File: src/rtl/if_fetch_stage_if.sv
// Fetch-stage bundle: PC/imem/hazard inputs toward the stage, next-PC and IF/ID contents back.
// master = surrounding pipeline, slave = if_fetch_stage.
interface if_fetch_stage_if #(
  parameter int DATA  = 32,
  parameter int CNT_W = 16
);
  logic [DATA-1:0]  pcIn;
  logic [DATA-1:0]  instrIn;
  logic             hazardDetected;
  logic             branchTaken;
  logic [DATA-1:0]  branchTarget;
  logic [DATA-1:0]  nextPc;
  logic             haltSignal;
  logic [DATA-1:0]  instrOut;
  logic [DATA-1:0]  pcPlus4Out;
  logic             validOut;
  logic [CNT_W-1:0] stallCount;
  logic [CNT_W-1:0] flushCount;

  modport master (
    output pcIn, instrIn, hazardDetected, branchTaken, branchTarget,
    input  nextPc, haltSignal, instrOut, pcPlus4Out, validOut, stallCount, flushCount
  );

  modport slave (
    input  pcIn, instrIn, hazardDetected, branchTaken, branchTarget,
    output nextPc, haltSignal, instrOut, pcPlus4Out, validOut, stallCount, flushCount
  );
endinterface

File: src/rtl/if_fetch_stage.sv
// Instruction fetch + IF/ID register: next-PC is combinational, IF/ID updates in one cycle.
// Only back-pressure is hazardDetected (hold); branchTaken flushes and overrides it.
module if_fetch_stage #(
  parameter int          DATA        = 32,
  parameter logic [5:0]  HALT_OPCODE = 6'b010001,
  parameter int          CNT_W       = 16
) (
  input logic          clk,
  input logic          reset,
  if_fetch_stage_if.slave bus
);

  logic [DATA-1:0]  pc_plus4;
  logic [DATA-1:0]  instr_q;
  logic [DATA-1:0]  pc_plus4_q;
  logic             valid_q;
  logic             halt_q;
  logic [CNT_W-1:0] stall_cnt;
  logic [CNT_W-1:0] flush_cnt;
  logic             halt_in_id;
  logic             halt_fetched;

  assign pc_plus4     = bus.pcIn + DATA'(4);
  assign halt_in_id   = valid_q && (instr_q[DATA-1 -: 6] == HALT_OPCODE);
  assign halt_fetched = (bus.instrIn[DATA-1 -: 6] == HALT_OPCODE);

  assign bus.nextPc     = bus.branchTaken ? bus.branchTarget : pc_plus4;
  assign bus.instrOut   = instr_q;
  assign bus.pcPlus4Out = pc_plus4_q;
  assign bus.validOut   = valid_q;
  assign bus.haltSignal = halt_q;
  assign bus.stallCount = stall_cnt;
  assign bus.flushCount = flush_cnt;

  always_ff @(posedge clk or negedge reset) begin
    if (!reset) begin
      instr_q    <= '0;
      pc_plus4_q <= '0;
      valid_q    <= 1'b0;
      halt_q     <= 1'b0;
      stall_cnt  <= '0;
      flush_cnt  <= '0;
    end else if (bus.branchTaken) begin
      instr_q    <= '0;
      pc_plus4_q <= '0;
      valid_q    <= 1'b0;
      if (flush_cnt != '1) flush_cnt <= flush_cnt + CNT_W'(1);
      // A HALT still sitting in ID was fetched down the wrong path.
      if (halt_in_id) halt_q <= 1'b0;
    end else if (bus.hazardDetected) begin
      if (stall_cnt != '1) stall_cnt <= stall_cnt + CNT_W'(1);
    end else if (halt_q) begin
      instr_q    <= '0;
      pc_plus4_q <= '0;
      valid_q    <= 1'b0;
    end else begin
      instr_q    <= bus.instrIn;
      pc_plus4_q <= pc_plus4;
      valid_q    <= 1'b1;
      if (halt_fetched) halt_q <= 1'b1;
    end
  end

endmodule

File: src/flat_wrapper.sv
// flat-port wrapper written by rule: the top's interface ports become plain ports
module if_fetch_stage_flat 
#(
  parameter int          DATA        = 32,
  parameter logic [5:0]  HALT_OPCODE = 6'b010001,
  parameter int          CNT_W       = 16
)
  (clk, reset, bus_pcIn, bus_instrIn, bus_hazardDetected, bus_branchTaken, bus_branchTarget, bus_nextPc, bus_haltSignal, bus_instrOut, bus_pcPlus4Out, bus_validOut, bus_stallCount, bus_flushCount);
  if_fetch_stage_if #(.DATA(DATA), .CNT_W(CNT_W)) bus_i ();
  input logic clk;
  input logic reset;
  input wire logic [$bits(bus_i.pcIn)-1:0] bus_pcIn;
  input wire logic [$bits(bus_i.instrIn)-1:0] bus_instrIn;
  input wire logic [$bits(bus_i.hazardDetected)-1:0] bus_hazardDetected;
  input wire logic [$bits(bus_i.branchTaken)-1:0] bus_branchTaken;
  input wire logic [$bits(bus_i.branchTarget)-1:0] bus_branchTarget;
  output wire logic [$bits(bus_i.nextPc)-1:0] bus_nextPc;
  output wire logic [$bits(bus_i.haltSignal)-1:0] bus_haltSignal;
  output wire logic [$bits(bus_i.instrOut)-1:0] bus_instrOut;
  output wire logic [$bits(bus_i.pcPlus4Out)-1:0] bus_pcPlus4Out;
  output wire logic [$bits(bus_i.validOut)-1:0] bus_validOut;
  output wire logic [$bits(bus_i.stallCount)-1:0] bus_stallCount;
  output wire logic [$bits(bus_i.flushCount)-1:0] bus_flushCount;
  assign bus_i.pcIn = bus_pcIn;
  assign bus_i.instrIn = bus_instrIn;
  assign bus_i.hazardDetected = bus_hazardDetected;
  assign bus_i.branchTaken = bus_branchTaken;
  assign bus_i.branchTarget = bus_branchTarget;
  assign bus_nextPc = bus_i.nextPc;
  assign bus_haltSignal = bus_i.haltSignal;
  assign bus_instrOut = bus_i.instrOut;
  assign bus_pcPlus4Out = bus_i.pcPlus4Out;
  assign bus_validOut = bus_i.validOut;
  assign bus_stallCount = bus_i.stallCount;
  assign bus_flushCount = bus_i.flushCount;
  if_fetch_stage #(.DATA(DATA), .HALT_OPCODE(HALT_OPCODE), .CNT_W(CNT_W)) u_core (.clk(clk), .reset(reset), .bus(bus_i));
endmodule
File: config.mk
export PLATFORM = ihp-sg13g2
export DESIGN_NAME = if_fetch_stage_flat
export DESIGN_NICKNAME = d
export VERILOG_FILES = /design/src/rtl/if_fetch_stage_if.sv /design/src/rtl/if_fetch_stage.sv /design/src/flat_wrapper.sv
export SDC_FILE = /design/constraint.sdc
export NUM_CORES = 1
export LEC_CHECK = 0
export BUFFER_PORTS_ARGS = -buffer_cell sg13g2_buf_1
export CAP_MARGIN = 20
export CORE_MARGIN = 20
export CORE_UTILIZATION = 45
export CTS_CLUSTER_SIZE = 8
export DETAILED_ROUTE_END_ITERATION = 8
export PLACE_DENSITY = 0.73
export SYNTH_ARGS = -nofsm -noshare
export SYNTH_HDL_FRONTEND = slang
export SYNTH_SLANG_ARGS = --single-unit
File: constraint.sdc
create_clock -name clk -period 4.35 [get_ports clk]
set_input_delay 1.0875 -clock clk [delete_from_list [all_inputs] [get_ports clk]]
set_output_delay 1.0875 -clock clk [all_outputs]
set_load 0.01 [all_outputs]
; ---- Word-level counts from Yosys, hierarchy flattened
; Cells that the tools add are included.
[word_totals]
reg_bits = 98
inputBits = 100
output_inout_bits = 130
wordCells = 35
[op_classes]
addsub = 3
eq_ne = 6
muxes = 15
bitwise = 1
reduce_logical = 4
[op_table]
columns = op, n
row1 = two-way mux 32 bit, 7
row2 = "adder 16 x 1 -> 16 bit, second input constant", 2
row3 = "adder 32 x 3 -> 32 bit, second input constant", 1
row4 = "inequality test 16 bit, second input constant", 2
row5 = "== test 6 x 5 -> 1 bit, second input constant", 2
row6 = two-way mux 1 bit, 8
row7 = "inequality test 2 x 1 -> 1 bit, second input constant", 2
row8 = AND reduction 2 bit, 2
row9 = AND reduction 3 bit, 1
row10 = logical AND 1 bit, 1
row11 = NOT 1 bit, 1

; ---- Depth between registers and ports, before layout
; Gate-level depths: netlist of run 1.
[depth]
word_depth = 5
ltp_mapped = 8
mapped_depth_nobuf = 4

; ---- Worst setup path before layout of run 1
; No wires, ideal clock.
[synth_timing]
kind = input -> output
start = input bus_pcIn[2]
end = output bus_nextPc[26]
arrival_ns = 1.968
required_ns = 3.263
slack_ns = 1.294
stages = 8
path_buffers = 4
path_cell_list = buf_8 > nand4_1 > buf_4 > or4_1 > buf_8 > buf_8 > or4_1 > nand3_1
[synth_via]
elab_chain_len = 2
[synth_rtl]
columns = item, line_no
row1 = "start, declared", flat_wrapper.sv:12  ; input wire logic [$bits(bus_i.pcIn)-1:0] bus_pcIn;
row2 = adder 32 x 3 -> 32 bit, if_fetch_stage.sv:23  ; assign pc_plus4 = bus.pcIn + DATA'(4);
row3 = two-way mux 32 bit, if_fetch_stage.sv:27  ; assign bus.nextPc = bus.branchTaken ? bus.branchTarget : pc_plus4;
row4 = "end, declared", flat_wrapper.sv:17  ; output wire logic [$bits(bus_i.nextPc)-1:0] bus_nextPc;
; No other way between the ends.

; ---- Worst setup path in the final report of run 1
[layout_timing]
start = input bus_pcIn[2]
end = output bus_nextPc[28]
; The elaborated chain is that of the path after synthesis.

==> results.md, run 1 <==
* Worst-Skew Late Latency at 290 ps
* Violation count after the first detailed-route iteration at 262
* LEAKAGE at 672 nW
* First-pass GRT wire length at 37.1 mm
* Slew margin rel. at 82.8%
* Post-CTS Setup Inserts at 0
* Vias in the first global route at 5343
* Sequential share of the synthesized area at 46.5%
* Drc violations at 0
* Ys Warns at 1
* Largest cells by area after synthesis: dfrbpq_1 46%, nand3_1 4.7%, a22oi_1 4.3%
* Final net count at 984
* WS Path Type: in2out
* Syn Inst Count at 628
* Grt total ovfl at 0
* GRT Util Overall at 8.84%
* CTS Buf Count at 17
* Share of layout cells above drive strength 1 at 2.57%
* DR WL Metal3 at 10.5 mm
* Final instance area at 12500 um^2
* Startpoint Class: primary input
* H-tree depth at 4
* Final setup vio count at 0
* RSZ-0062 raised after global routing: false
* Post-DP Area at 11700 um^2
* Synth top area share at 46.5%
* Fmax at 283 MHz
* Clock-pin slew on the worst setup and hold paths at 30 ps
* Mapped cell area at 10300 um^2
* Vias per cell at 5.88
* Failing checks: fanout limit
* Worst slew pin tran at 431 ps
* Total core area at 22300 um^2
* Post-cts hold buffer count at 0
* FILL cells at 1249
* Largest net degree at the start of global routing at 17
* Top Layer Used: Metal4
* Tcrit/Tclk final at 81.1%
* Crit-path max FO at 7
* Final Hold Vio Count at 0
* Sequential Area at 4800 um^2
* Dominant cell type by area after synthesis: dfrbpq_1
* Final core occ at 56.2%
* Synth cell types at 33
* Chip height at 191 um
* Post-Syn Nets at 728
* WL per Instance at 27.4 um
* Clock sinks at 98
* Clock Tree Buf Depth at 2
* Max-slew violations at 0
* Drt pass-1 iters at 4
* Clock root cell: buf_8
* CTS tree: built
* DPL Wire Length at 20.5 mm
* Max capacitance violation total at 0
* Setup TNS at 0 ps
* WP data arrival at 2440 ps
* Synth Flop Type: dfrbpq_1
* Worst Hold Launch: u_core.bus.stallCount[11]
* FF-to-FF Start: u_core.bus.haltSignal
* Std cell rows at 39
* Hold crit path type: reg2reg
* # port buffers at 229
* Critical path endpoint category: primary output
* Die Width at 191 um
* Status: complete, but fails checks
* DRT Metal2 WL at 13.6 mm
* Clock skew at 7.73 ps
* Ports at 230
* Die area at 36700 um^2
* Seq cells post-synth at 98
* Setup crit start: bus_pcIn[2]
* Layout area overhead at 21.2%
* Max-fanout violation count at 1
* Antenna diodes at 0
* Req. time, crit path at 3260 ps
* Metal4 routed WL at 538 um
* VDD IR max at 3.82 mV
* Initial antenna violation count at 0
* PwrDens at 187 nW/um^2
* Multi-input gate area at 4490 um^2
* Gpl congestion at 0.600
* Initial core utilization at 46.3%
* Vias at 5265
* Final Critical Period at 3530 ps
* Tap Count at 0
* Post-Route WL at 24.6 mm
* Post-cts repair resize count at 0
* Syn avg cell area at 16.4 um^2
* ANT nets after route at 0
per-layer routing:
metal / GRT usage (%) / vias to the layer above
Metal5: 0 / -
Metal4: 0.0983 / 0
Metal3: 13.6 / 91
Metal2: 22.8 / 2375
Metal1: - / 2799
worst paths after layout:
path / to / slack, ps / cells past startpoint
worst min register to register: u_core.bus.stallCount[11] / 290 / 1
worst min-delay path: u_core.bus.stallCount[11] / 290 / 1
worst max-delay path: bus_nextPc[28] / 820 / 9
worst max register to register: u_core.bus.pcPlus4Out[20] / 2930 / 7
max in group asynchronous: u_core.bus.pcPlus4Out[24] / 2280 / 5
min in group asynchronous: u_core.bus.flushCount[13] / 1120 / 1
metrics by stage:
stage          power, mW  hold slack, ps  std cells  worst slack (ps)
2_1_floorplan       1.43             288        628              1290
3_3_place_gp        1.52             280        865               846
3_5_place_dp        1.53             285        865               803
4_1_cts             2.37             293        896               802
5_1_grt             2.43             302        896               676
6_report            2.35             287        896               822
synthesized netlist by cell type, types with 2 or more instances:
master	count
inv_1	52
or4_1	25
dfrbpq_1	98
or2_1	2
buf_1	26
nor4_2	3
xor2_1	8
a21oi_1	17
nand2b_1	7
mux2_1	20
buf_4	8
o21ai_1	31
nand4_1	24
nor3_2	2
nor4_1	9
a21o_1	19
nand2_1	56
nand3b_1	4
buf_2	6
and2_1	30
a22oi_1	41
nand3_1	54
buf_8	15
nor3_1	6
nor2_1	16
xnor2_1	17
and3_1	4
nor2b_1	18
and4_1	6
worst max-delay path: stages:
cell and delay (ps):
buf_1 140, nand4_1 140, buf_1 160, or4_1 310
buf_1 140, buf_1 120, or4_1 190, nand3_1 40
buf_1 90
placed cells by master (no fill, tap or decap), drive strengths merged, types with 20 or more instances in the layout:
cell type  instances
buf              310
dfrbpq            98
inv               66
nand2             56
nand3             54
a22oi             41
o21ai             31
and2              30
or4               26
nand4             24
mux2              20
cell families after synthesis:
family	Yosys count	synth area share, %
buf+inv	108	10.1
flops	98	46.5
mux	20	3.51
simple gates	268	25.4
compound gates	109	11.0
xor+xnor	25	3.51
final cells by class:
class,count,share of cell area (%)
sequential,98,38.3
clock inverter,14,0.609
multi-input combinational,422,35.8
clock buffer,17,5.98
inverter,52,2.26
timing repair buffer,293,17.0
where the power goes:
part,switching (mW),internal (mW),total (mW)
clock network,0.274,0.560,0.834
logic,0.119,0.0817,0.201
registers,0.0330,1.28,1.31
total,0.426,1.92,2.35
state kept, by name, indices dropped and copies added, names as in the netlist:
register	count
u_core.bus.pcPlus4Out	32
u_core.bus.instrOut	32
u_core.bus.flushCount	16
u_core.bus.haltSignal	1
u_core.bus.validOut	1
u_core.bus.stallCount	16
Power figures use the tool's default switching activity.
==> inputs of run 2 (changes only) <==
--- a/config.mk
+++ b/config.mk
@@ -5,13 +5,14 @@
 export SDC_FILE = /design/constraint.sdc
 export NUM_CORES = 1
 export LEC_CHECK = 0
+export ABC_AREA = 1
 export BUFFER_PORTS_ARGS = -buffer_cell sg13g2_buf_1
 export CAP_MARGIN = 20
 export CORE_MARGIN = 20
 export CORE_UTILIZATION = 45
 export CTS_CLUSTER_SIZE = 8
 export DETAILED_ROUTE_END_ITERATION = 8
-export PLACE_DENSITY = 0.73
+export PLACE_DENSITY = 0.76
 export SYNTH_ARGS = -nofsm -noshare
 export SYNTH_HDL_FRONTEND = slang
 export SYNTH_SLANG_ARGS = --single-unit
==> constraint.sdc (replaced) <==
create_clock -name clk -period 3.5 [get_ports clk]
set_input_delay 0.875 -clock clk [delete_from_list [all_inputs] [get_ports clk]]
set_output_delay 0.875 -clock clk [all_outputs]
set_load 0.01 [all_outputs]
==> results.md, run 2 <==
* Die area at 32800 um^2 (was 36700 um^2)
* DPL Wire Length at 18.6 mm (was 20.5 mm)
* Total core area at 19100 um^2 (was 22300 um^2)
* Post-Route WL at 22.3 mm (was 24.6 mm)
* Req. time, crit path at 2620 ps (was 3260 ps)
* # port buffers at 229 (unchanged)
* WS Path Type: in2out (unchanged)
* Worst Hold Launch: u_core.bus.flushCount[4] (was u_core.bus.stallCount[11])
* Std cell rows at 36 (was 39)
* Syn avg cell area at 15.8 um^2 (was 16.4 um^2)
* Failing checks: fanout limit (unchanged)
* Critical path endpoint category: primary output (unchanged)
* Share of layout cells above drive strength 1 at 5.32% (was 2.57%)
* DR WL Metal3 at 11.6 mm (was 10.5 mm)
* Post-DP Area at 10800 um^2 (was 11700 um^2)
* Layout area overhead at 32.1% (was 21.2%)
* PwrDens at 255 nW/um^2 (was 187 nW/um^2)
* Metal4 routed WL at 257 um (was 538 um)
* Vias per cell at 5.23 (was 5.88)
* Final instance area at 11800 um^2 (was 12500 um^2)
* Post-cts hold buffer count at 0 (unchanged)
* Seq cells post-synth at 98 (unchanged)
* Tap Count at 0 (unchanged)
* FF-to-FF Start: u_core.bus.flushCount[0] (was u_core.bus.haltSignal)
* Die Width at 181 um (was 191 um)
* Synth top area share at 53.6% (was 46.5%)
* Synth cell types at 24 (was 33)
* Chip height at 181 um (was 191 um)
* Final Critical Period at 3460 ps
* FF-to-FF path depth at 19 (was 7)
* Tcrit/Tclk final at 98.8%
* Clock sinks at 98 (unchanged)
* Slew margin rel. at 89.0% (was 82.8%)
* Minimum hold slack at 286 ps (was 287 ps)
* Max capacitance violation total at 0 (unchanged)
* H-tree depth at 4 (unchanged)
* Initial core utilization at 46.8% (was 46.3%)
* Worst slew pin tran at 275 ps (was 431 ps)
* Violation count after the first detailed-route iteration at 190 (was 262)
* Vias at 4515 (was 5265)
* Multi-input gate area at 3460 um^2 (was 4490 um^2)
* Largest cells by area after synthesis: dfrbpq_1 54%, nand2_1 8.3%, o21ai_1 7.1% (was dfrbpq_1 46%, nand3_1 4.7%, a22oi_1 4.3%)
* Crit path cell chain: buf_16 -> nand3_1 -> nor3_2 -> nand4_1 -> nor3_2 -> nand4_1 -> buf_1 -> nor2_1 -> nand2_1 -> nor4_2 -> nand3_1 -> xnor2_1 -> mux2_1 -> buf_1 (was buf_1 -> nand4_1 -> buf_1 -> or4_1 -> buf_1 -> buf_1 -> or4_1 -> nand3_1 -> buf_1)
* Max-slew violations at 0 (unchanged)
* Top cells by count, synth: 102 x nand2_1, 99 x inv_1, 98 x dfrbpq_1 (was 98 x dfrbpq_1, 56 x nand2_1, 54 x nand3_1)
* LEAKAGE at 528 nW (was 672 nW)
* DRT Metal2 WL at 10.4 mm (was 13.6 mm)
* WL per Instance at 25.8 um (was 27.4 um)
* Most frequent cells in the layout: 276 x buf_1, 112 x inv_1, 101 x nand2_1 (was 293 x buf_1, 98 x dfrbpq_1, 66 x inv_1)
* Fmax at 289 MHz
* Clock skew at 11.4 ps (was 7.73 ps)
* Crit-path slowest cell: nand4_1 (was or4_1)
* Startpoint Class: primary input (unchanged)
* Clock-pin slew on the worst setup and hold paths at 30 ps (about the same)
* Status: complete, but fails checks (unchanged)
* WHS Endpoint: u_core.bus.flushCount[4] (was u_core.bus.stallCount[11])
* Grt total ovfl at 0 (unchanged)
* ANT nets after route at 0 (unchanged)
* First-pass GRT wire length at 33.1 mm (was 37.1 mm)
* GRT Util Overall at 8.97% (was 8.84%)
* Final setup vio count at 0 (unchanged)
* Setup TNS at 0 ps (unchanged)
* Ys Warns at 1 (unchanged)
* Final core occ at 61.8% (was 56.2%)
* VDD IR max at 3.45 mV (was 3.82 mV)
* Worst-Skew Late Latency at 300 ps (was 290 ps)
* Syn Inst Count at 565 (was 628)
* Drc violations at 0 (unchanged)
* FILL cells at 982 (was 1249)
* Most common cell after layout, fill and taps aside: buf_1 (unchanged)
* Drt pass-1 iters at 5 (was 4)
* CTS tree: built (unchanged)
* Mapped cell area at 8950 um^2 (was 10300 um^2)
* Post-Syn Nets at 665 (was 728)
* Max-fanout violation count at 1 (unchanged)
* CP bufs+invs at 3 (was 5)
* Antenna diodes at 0 (unchanged)
* Gpl congestion at 0.665 (was 0.600)
* Final net count at 952 (was 984)
* Vias in the first global route at 4702 (was 5343)
* Count leader, synth: nand2_1 (was dfrbpq_1)
* CTS Buf Count at 17 (unchanged)
* WP data arrival at 2580 ps (was 2440 ps)
* Crit-path leading delay family: simple AND/OR/NAND/NOR gates (unchanged)
* Hold path depth at 1 (unchanged)
* Largest net degree at the start of global routing at 17 (unchanged)
* Dominant cell type by area after synthesis: dfrbpq_1 (unchanged)
* Slowest stage delay, CP at 180 ps (was 310 ps)
* Clock root cell: buf_8 (unchanged)
* Ports at 230 (unchanged)
* Hold crit path type: reg2reg (unchanged)
* Reg2Reg Capture Point: u_core.bus.flushCount[10] (was u_core.bus.pcPlus4Out[20])
* RSZ-0062 raised after global routing: true (was false)
* Synth Flop Type: dfrbpq_1 (unchanged)
* Clock Tree Buf Depth at 2 (unchanged)
* Final Hold Vio Count at 0 (unchanged)
* Worst R2R Setup Slack at 1390 ps (was 2930 ps)
* Sequential Area at 4800 um^2 (unchanged)
* Sequential share of the synthesized area at 53.6% (was 46.5%)
* Crit-path max FO at 3 (was 7)
* Initial antenna violation count at 0 (unchanged)
-- run 2: what timing repair did --
item | in CTS | in global routing
pin swaps | 0 | 5
endpoints found under the hold margin | 0 | 0
setup endpoints to repair | 1 | 10
setup buffers | 0 | 7
resized for setup | 1 | 23
-- run 2: layer usage --
| metal | track usage [%] | share of wire [%] | up-vias |
|---|---|---|---|
| Metal4 | 0 | 1.2 | 0 |
| Metal1 | - | - | 2444 |
| Metal5 | 0 | 0 | - |
| Metal3 | 16.6 | 52 | 63 |
| Metal2 | 19.5 | 47 | 2008 |
-- run 2: through the flow --
step                total power, mW  instances  worst slack (ps)
floorplan                      1.83        565             -35.3
global placement               1.97        827              46.7
detailed placement             1.98        827             -5.22
CTS                            3.03        858              40.1
global route                   3.11        864              -101
finish                         3.02        864              43.2
-- run 2: layout make-up --
type	instances	area share, %
sequential	98	40.6
multi-input combinational	347	29.2
clock inverter	14	0.644
inverter	99	4.57
timing repair buffer	289	18.6
clock buffer	17	6.34
-- run 2: kinds of logic after synthesis --
kind of cell | share of synthesized area [%]
multiplexers | 4.66
AND/OR/NAND/NOR | 18.0
flip-flops | 53.6
XOR/XNOR | 6.81
buffers and inverters | 8.09
AO/OA/AOI/OAI | 8.79
-- run 2: worst max-delay path by stage --
stage	startpoint	cells after the start	slack (ps)	endpoint
6_report	bus_pcIn[4]	14	40	bus_nextPc[28]
5_1_grt	bus_pcIn[4]	15	-100	bus_nextPc[31]
4_1_cts	bus_pcIn[3]	14	40	bus_nextPc[30]
3_5_place_dp	bus_pcIn[4]	14	-5	bus_nextPc[28]
3_3_place_gp	bus_pcIn[4]	14	50	bus_nextPc[28]
2_1_floorplan	bus_pcIn[4]	13	-40	bus_nextPc[31]
-- run 2: power breakdown --
part           switching (mW)  total (mW)  internal [mW]
combinational           0.164       0.298          0.134
clock                   0.349        1.05          0.696
sequential             0.0460        1.67           1.63
==> inputs of run 3 (changes only) <==
--- a/config.mk
+++ b/config.mk
@@ -9,10 +9,11 @@
 export BUFFER_PORTS_ARGS = -buffer_cell sg13g2_buf_1
 export CAP_MARGIN = 20
 export CORE_MARGIN = 20
-export CORE_UTILIZATION = 45
+export CORE_UTILIZATION = 50
 export CTS_CLUSTER_SIZE = 8
 export DETAILED_ROUTE_END_ITERATION = 8
-export PLACE_DENSITY = 0.76
+export MAX_ROUTING_LAYER = Metal4
+export PLACE_DENSITY = 0.83
 export SYNTH_ARGS = -nofsm -noshare
 export SYNTH_HDL_FRONTEND = slang
 export SYNTH_SLANG_ARGS = --single-unit
==> results.md, run 3 (synthesis results as in run 2) <==
* Clock-pin slew on the worst setup and hold paths at 40 ps (was 30 ps)
* Internal at 2.11 mW (was 2.46 mW)
* Post-Layout Cell Count at 886 (was 864)
* CTS Buf Count at 17 (unchanged)
* Slew margin rel. at 90.7% (was 89.0%)
* Minimum hold slack at 286 ps (about the same)
* Total core area at 17100 um^2 (was 19100 um^2)
* Critical path endpoint category: register (was primary output)
* Antenna diodes at 0 (unchanged)
* Final Critical Period at 3610 ps (was 3460 ps)
* Post-cts hold buffer count at 0 (unchanged)
* Layout area overhead at 29.5% (was 32.1%)
* Chip height at 174 um (was 181 um)
* Die Width at 174 um (was 181 um)
* Clock sinks at 98 (unchanged)
* FF-to-FF Start: u_core.bus.flushCount[0] (unchanged)
* Final setup vio count at 1 (was 0)
* WL per Instance at 25.6 um (was 25.8 um)
* # port buffers at 229 (unchanged)
* Crit-path max FO at 6 (was 3)
* WP data arrival at 3820 ps (was 2580 ps)
* Initial antenna violation count at 0 (unchanged)
* Sw power at 0.495 mW (was 0.559 mW)
* Post-Route WL at 22.7 mm (was 22.3 mm)
* Std cell rows at 34 (was 36)
* Final Hold Vio Count at 0 (unchanged)
* DPL Wire Length at 18.9 mm (was 18.6 mm)
* Worst-Skew Late Latency at 330 ps (was 300 ps)
* Largest net degree at the start of global routing at 17 (unchanged)
* Status: complete, but fails checks (unchanged)
* Vias in the first global route at 4823 (was 4702)
* Most common cell on crit path: buf_1
* Die area at 30200 um^2 (was 32800 um^2)
* Comb pwr share at 11.5% (was 9.9%)
* Failing checks: fanout limit, setup timing (was fanout limit)
* Tap Count at 0 (unchanged)
* Startpoint Class: primary input (unchanged)
* Total Power at 2.61 mW (was 3.02 mW)
* Setup crit start: bus_pcIn[4] (unchanged)
* H-tree depth at 4 (unchanged)
* First-pass GRT wire length at 33.7 mm (was 33.1 mm)
* Crit-path slowest cell: nor3_2 (was nand4_1)
* Ports at 230 (unchanged)
* Drt pass-1 iters at 4 (was 5)
* Clock skew at 3.21 ps (was 11.4 ps)
* Hold crit path type: reg2reg (unchanged)
* GRT Util Overall at 13.5% (was 8.97%)
* Seq pwr share at 64.1% (was 55.4%)
* Cell Count Post-Placement at 826 (was 827)
* CTS tree: built (unchanged)
* FILL cells at 869 (was 982)
* Fmax at 277 MHz (was 289 MHz)
* Max-fanout violation count at 1 (unchanged)
* Final net count at 974 (was 952)
* Vias at 4698 (was 4515)
* Clock power share at 24.4% (was 34.7%)
* Share of layout cells above drive strength 1 at 4.63% (was 5.32%)
* Setup TNS at -109 ps (was 0 ps)
* RSZ-0062 raised after global routing: true (unchanged)
* LEAKAGE at 406 nW (was 528 nW)
* WS Path Type: in2reg (was in2out)
* Req. time, crit path at 3710 ps (was 2620 ps)
* Switching Fraction at 19.0% (was 18.5%)
* VDD IR max at 5.40 mV (was 3.45 mV)
* Worst Hold Launch: u_core.bus.pcPlus4Out[16] (was u_core.bus.flushCount[4])
* Clock root cell: buf_4 (was buf_8)
* Final Worst Setup Slack at -109 ps (was 43.2 ps)
* Sequential Area at 4800 um^2 (unchanged)
* Gpl congestion at 0.809 (was 0.665)
* Grt total ovfl at 0 (unchanged)
* Multi-input gate area at 3450 um^2 (was 3460 um^2)
* Initial core utilization at 52.2% (was 46.8%)
* Worst slew pin tran at 234 ps (was 275 ps)
* Clock Tree Buf Depth at 2 (unchanged)
* Drc violations at 0 (unchanged)
* Max-slew violations at 0 (unchanged)
* Tcrit/Tclk final at 103% (was 98.8%)
* PwrDens at 225 nW/um^2 (was 255 nW/um^2)
* Most frequent cells in the layout: 301 x buf_1, 113 x inv_1, 100 x nand2_1 (was 276 x buf_1, 112 x inv_1, 101 x nand2_1)
* Most common cell after layout, fill and taps aside: buf_1 (unchanged)
* Violation count after the first detailed-route iteration at 178 (was 190)
* Vias per cell at 5.30 (was 5.23)
* Slowest stage delay, CP at 220 ps (was 180 ps)
* Max capacitance violation total at 0 (unchanged)
* ANT nets after route at 0 (unchanged)
run 3: worst paths after layout:
| check | to | slack (ps) | depth (start not counted) |
|---|---|---|---|
| min in group asynchronous | u_core.bus.pcPlus4Out[20] | 900 | 1 |
| max in group asynchronous | u_core.bus.instrOut[30] | 1860 | 4 |
| max | u_core.bus.pcPlus4Out[27] | -110 | 32 |
| min reg2reg | u_core.bus.pcPlus4Out[16] | 290 | 2 |
| max reg2reg | u_core.bus.flushCount[2] | 1390 | 19 |
| min | u_core.bus.pcPlus4Out[16] | 290 | 2 |
run 3: layer usage:
metal   wire length (um)  track usage, %  vias to the layer above
Metal4               604               0                        0
Metal2             11600            23.9                     2110
Metal1                 -               -                     2489
Metal3             10500            15.9                       99
Metal5                 0               -                        -
run 3: repair_timing:
action,in CTS,in global routing
endpoints found under the hold margin,0,0
resized for setup,0,17
endpoints found under the setup margin,0,11
setup buffers,0,29
run 3: power by group through the flow:
stage | Combinational (mW) | Sequential (mW) | Clock (mW)
floorplan | 0.134 | 1.70 | 0
global placement | 0.287 | 1.68 | 0
detailed placement | 0.296 | 1.69 | 0
CTS | 0.297 | 1.67 | 0.653
global route | 0.331 | 1.68 | 0.694
finish | 0.299 | 1.67 | 0.637
run 3: cell type report:
class,instances,area share (%)
clock inverter,14,0.657
sequential,98,41.4
timing repair buffer,311,20.2
inverter,99,4.65
multi-input combinational,347,29.8
clock buffer,17,3.38
run 3: critical path, delay by kind of cell:
| family | cells | cell delay [ps] |
|---|---|---|
| buf+inv | 21 | 1550 |
| simple gates | 11 | 1400 |
run 3: per-stage QoR:
step / setup WS (ps) / cell area [um^2] / utilization, %
after global routing: -309 / 11600 / 67.6
after floorplan: -35.3 / 8950 / -
after detailed placement: 39.8 / 10800 / 63.1
after CTS: 34.6 / 11300 / 65.8
final: -109 / 11600 / 67.6
after global placement: 102 / 10800 / 63.1
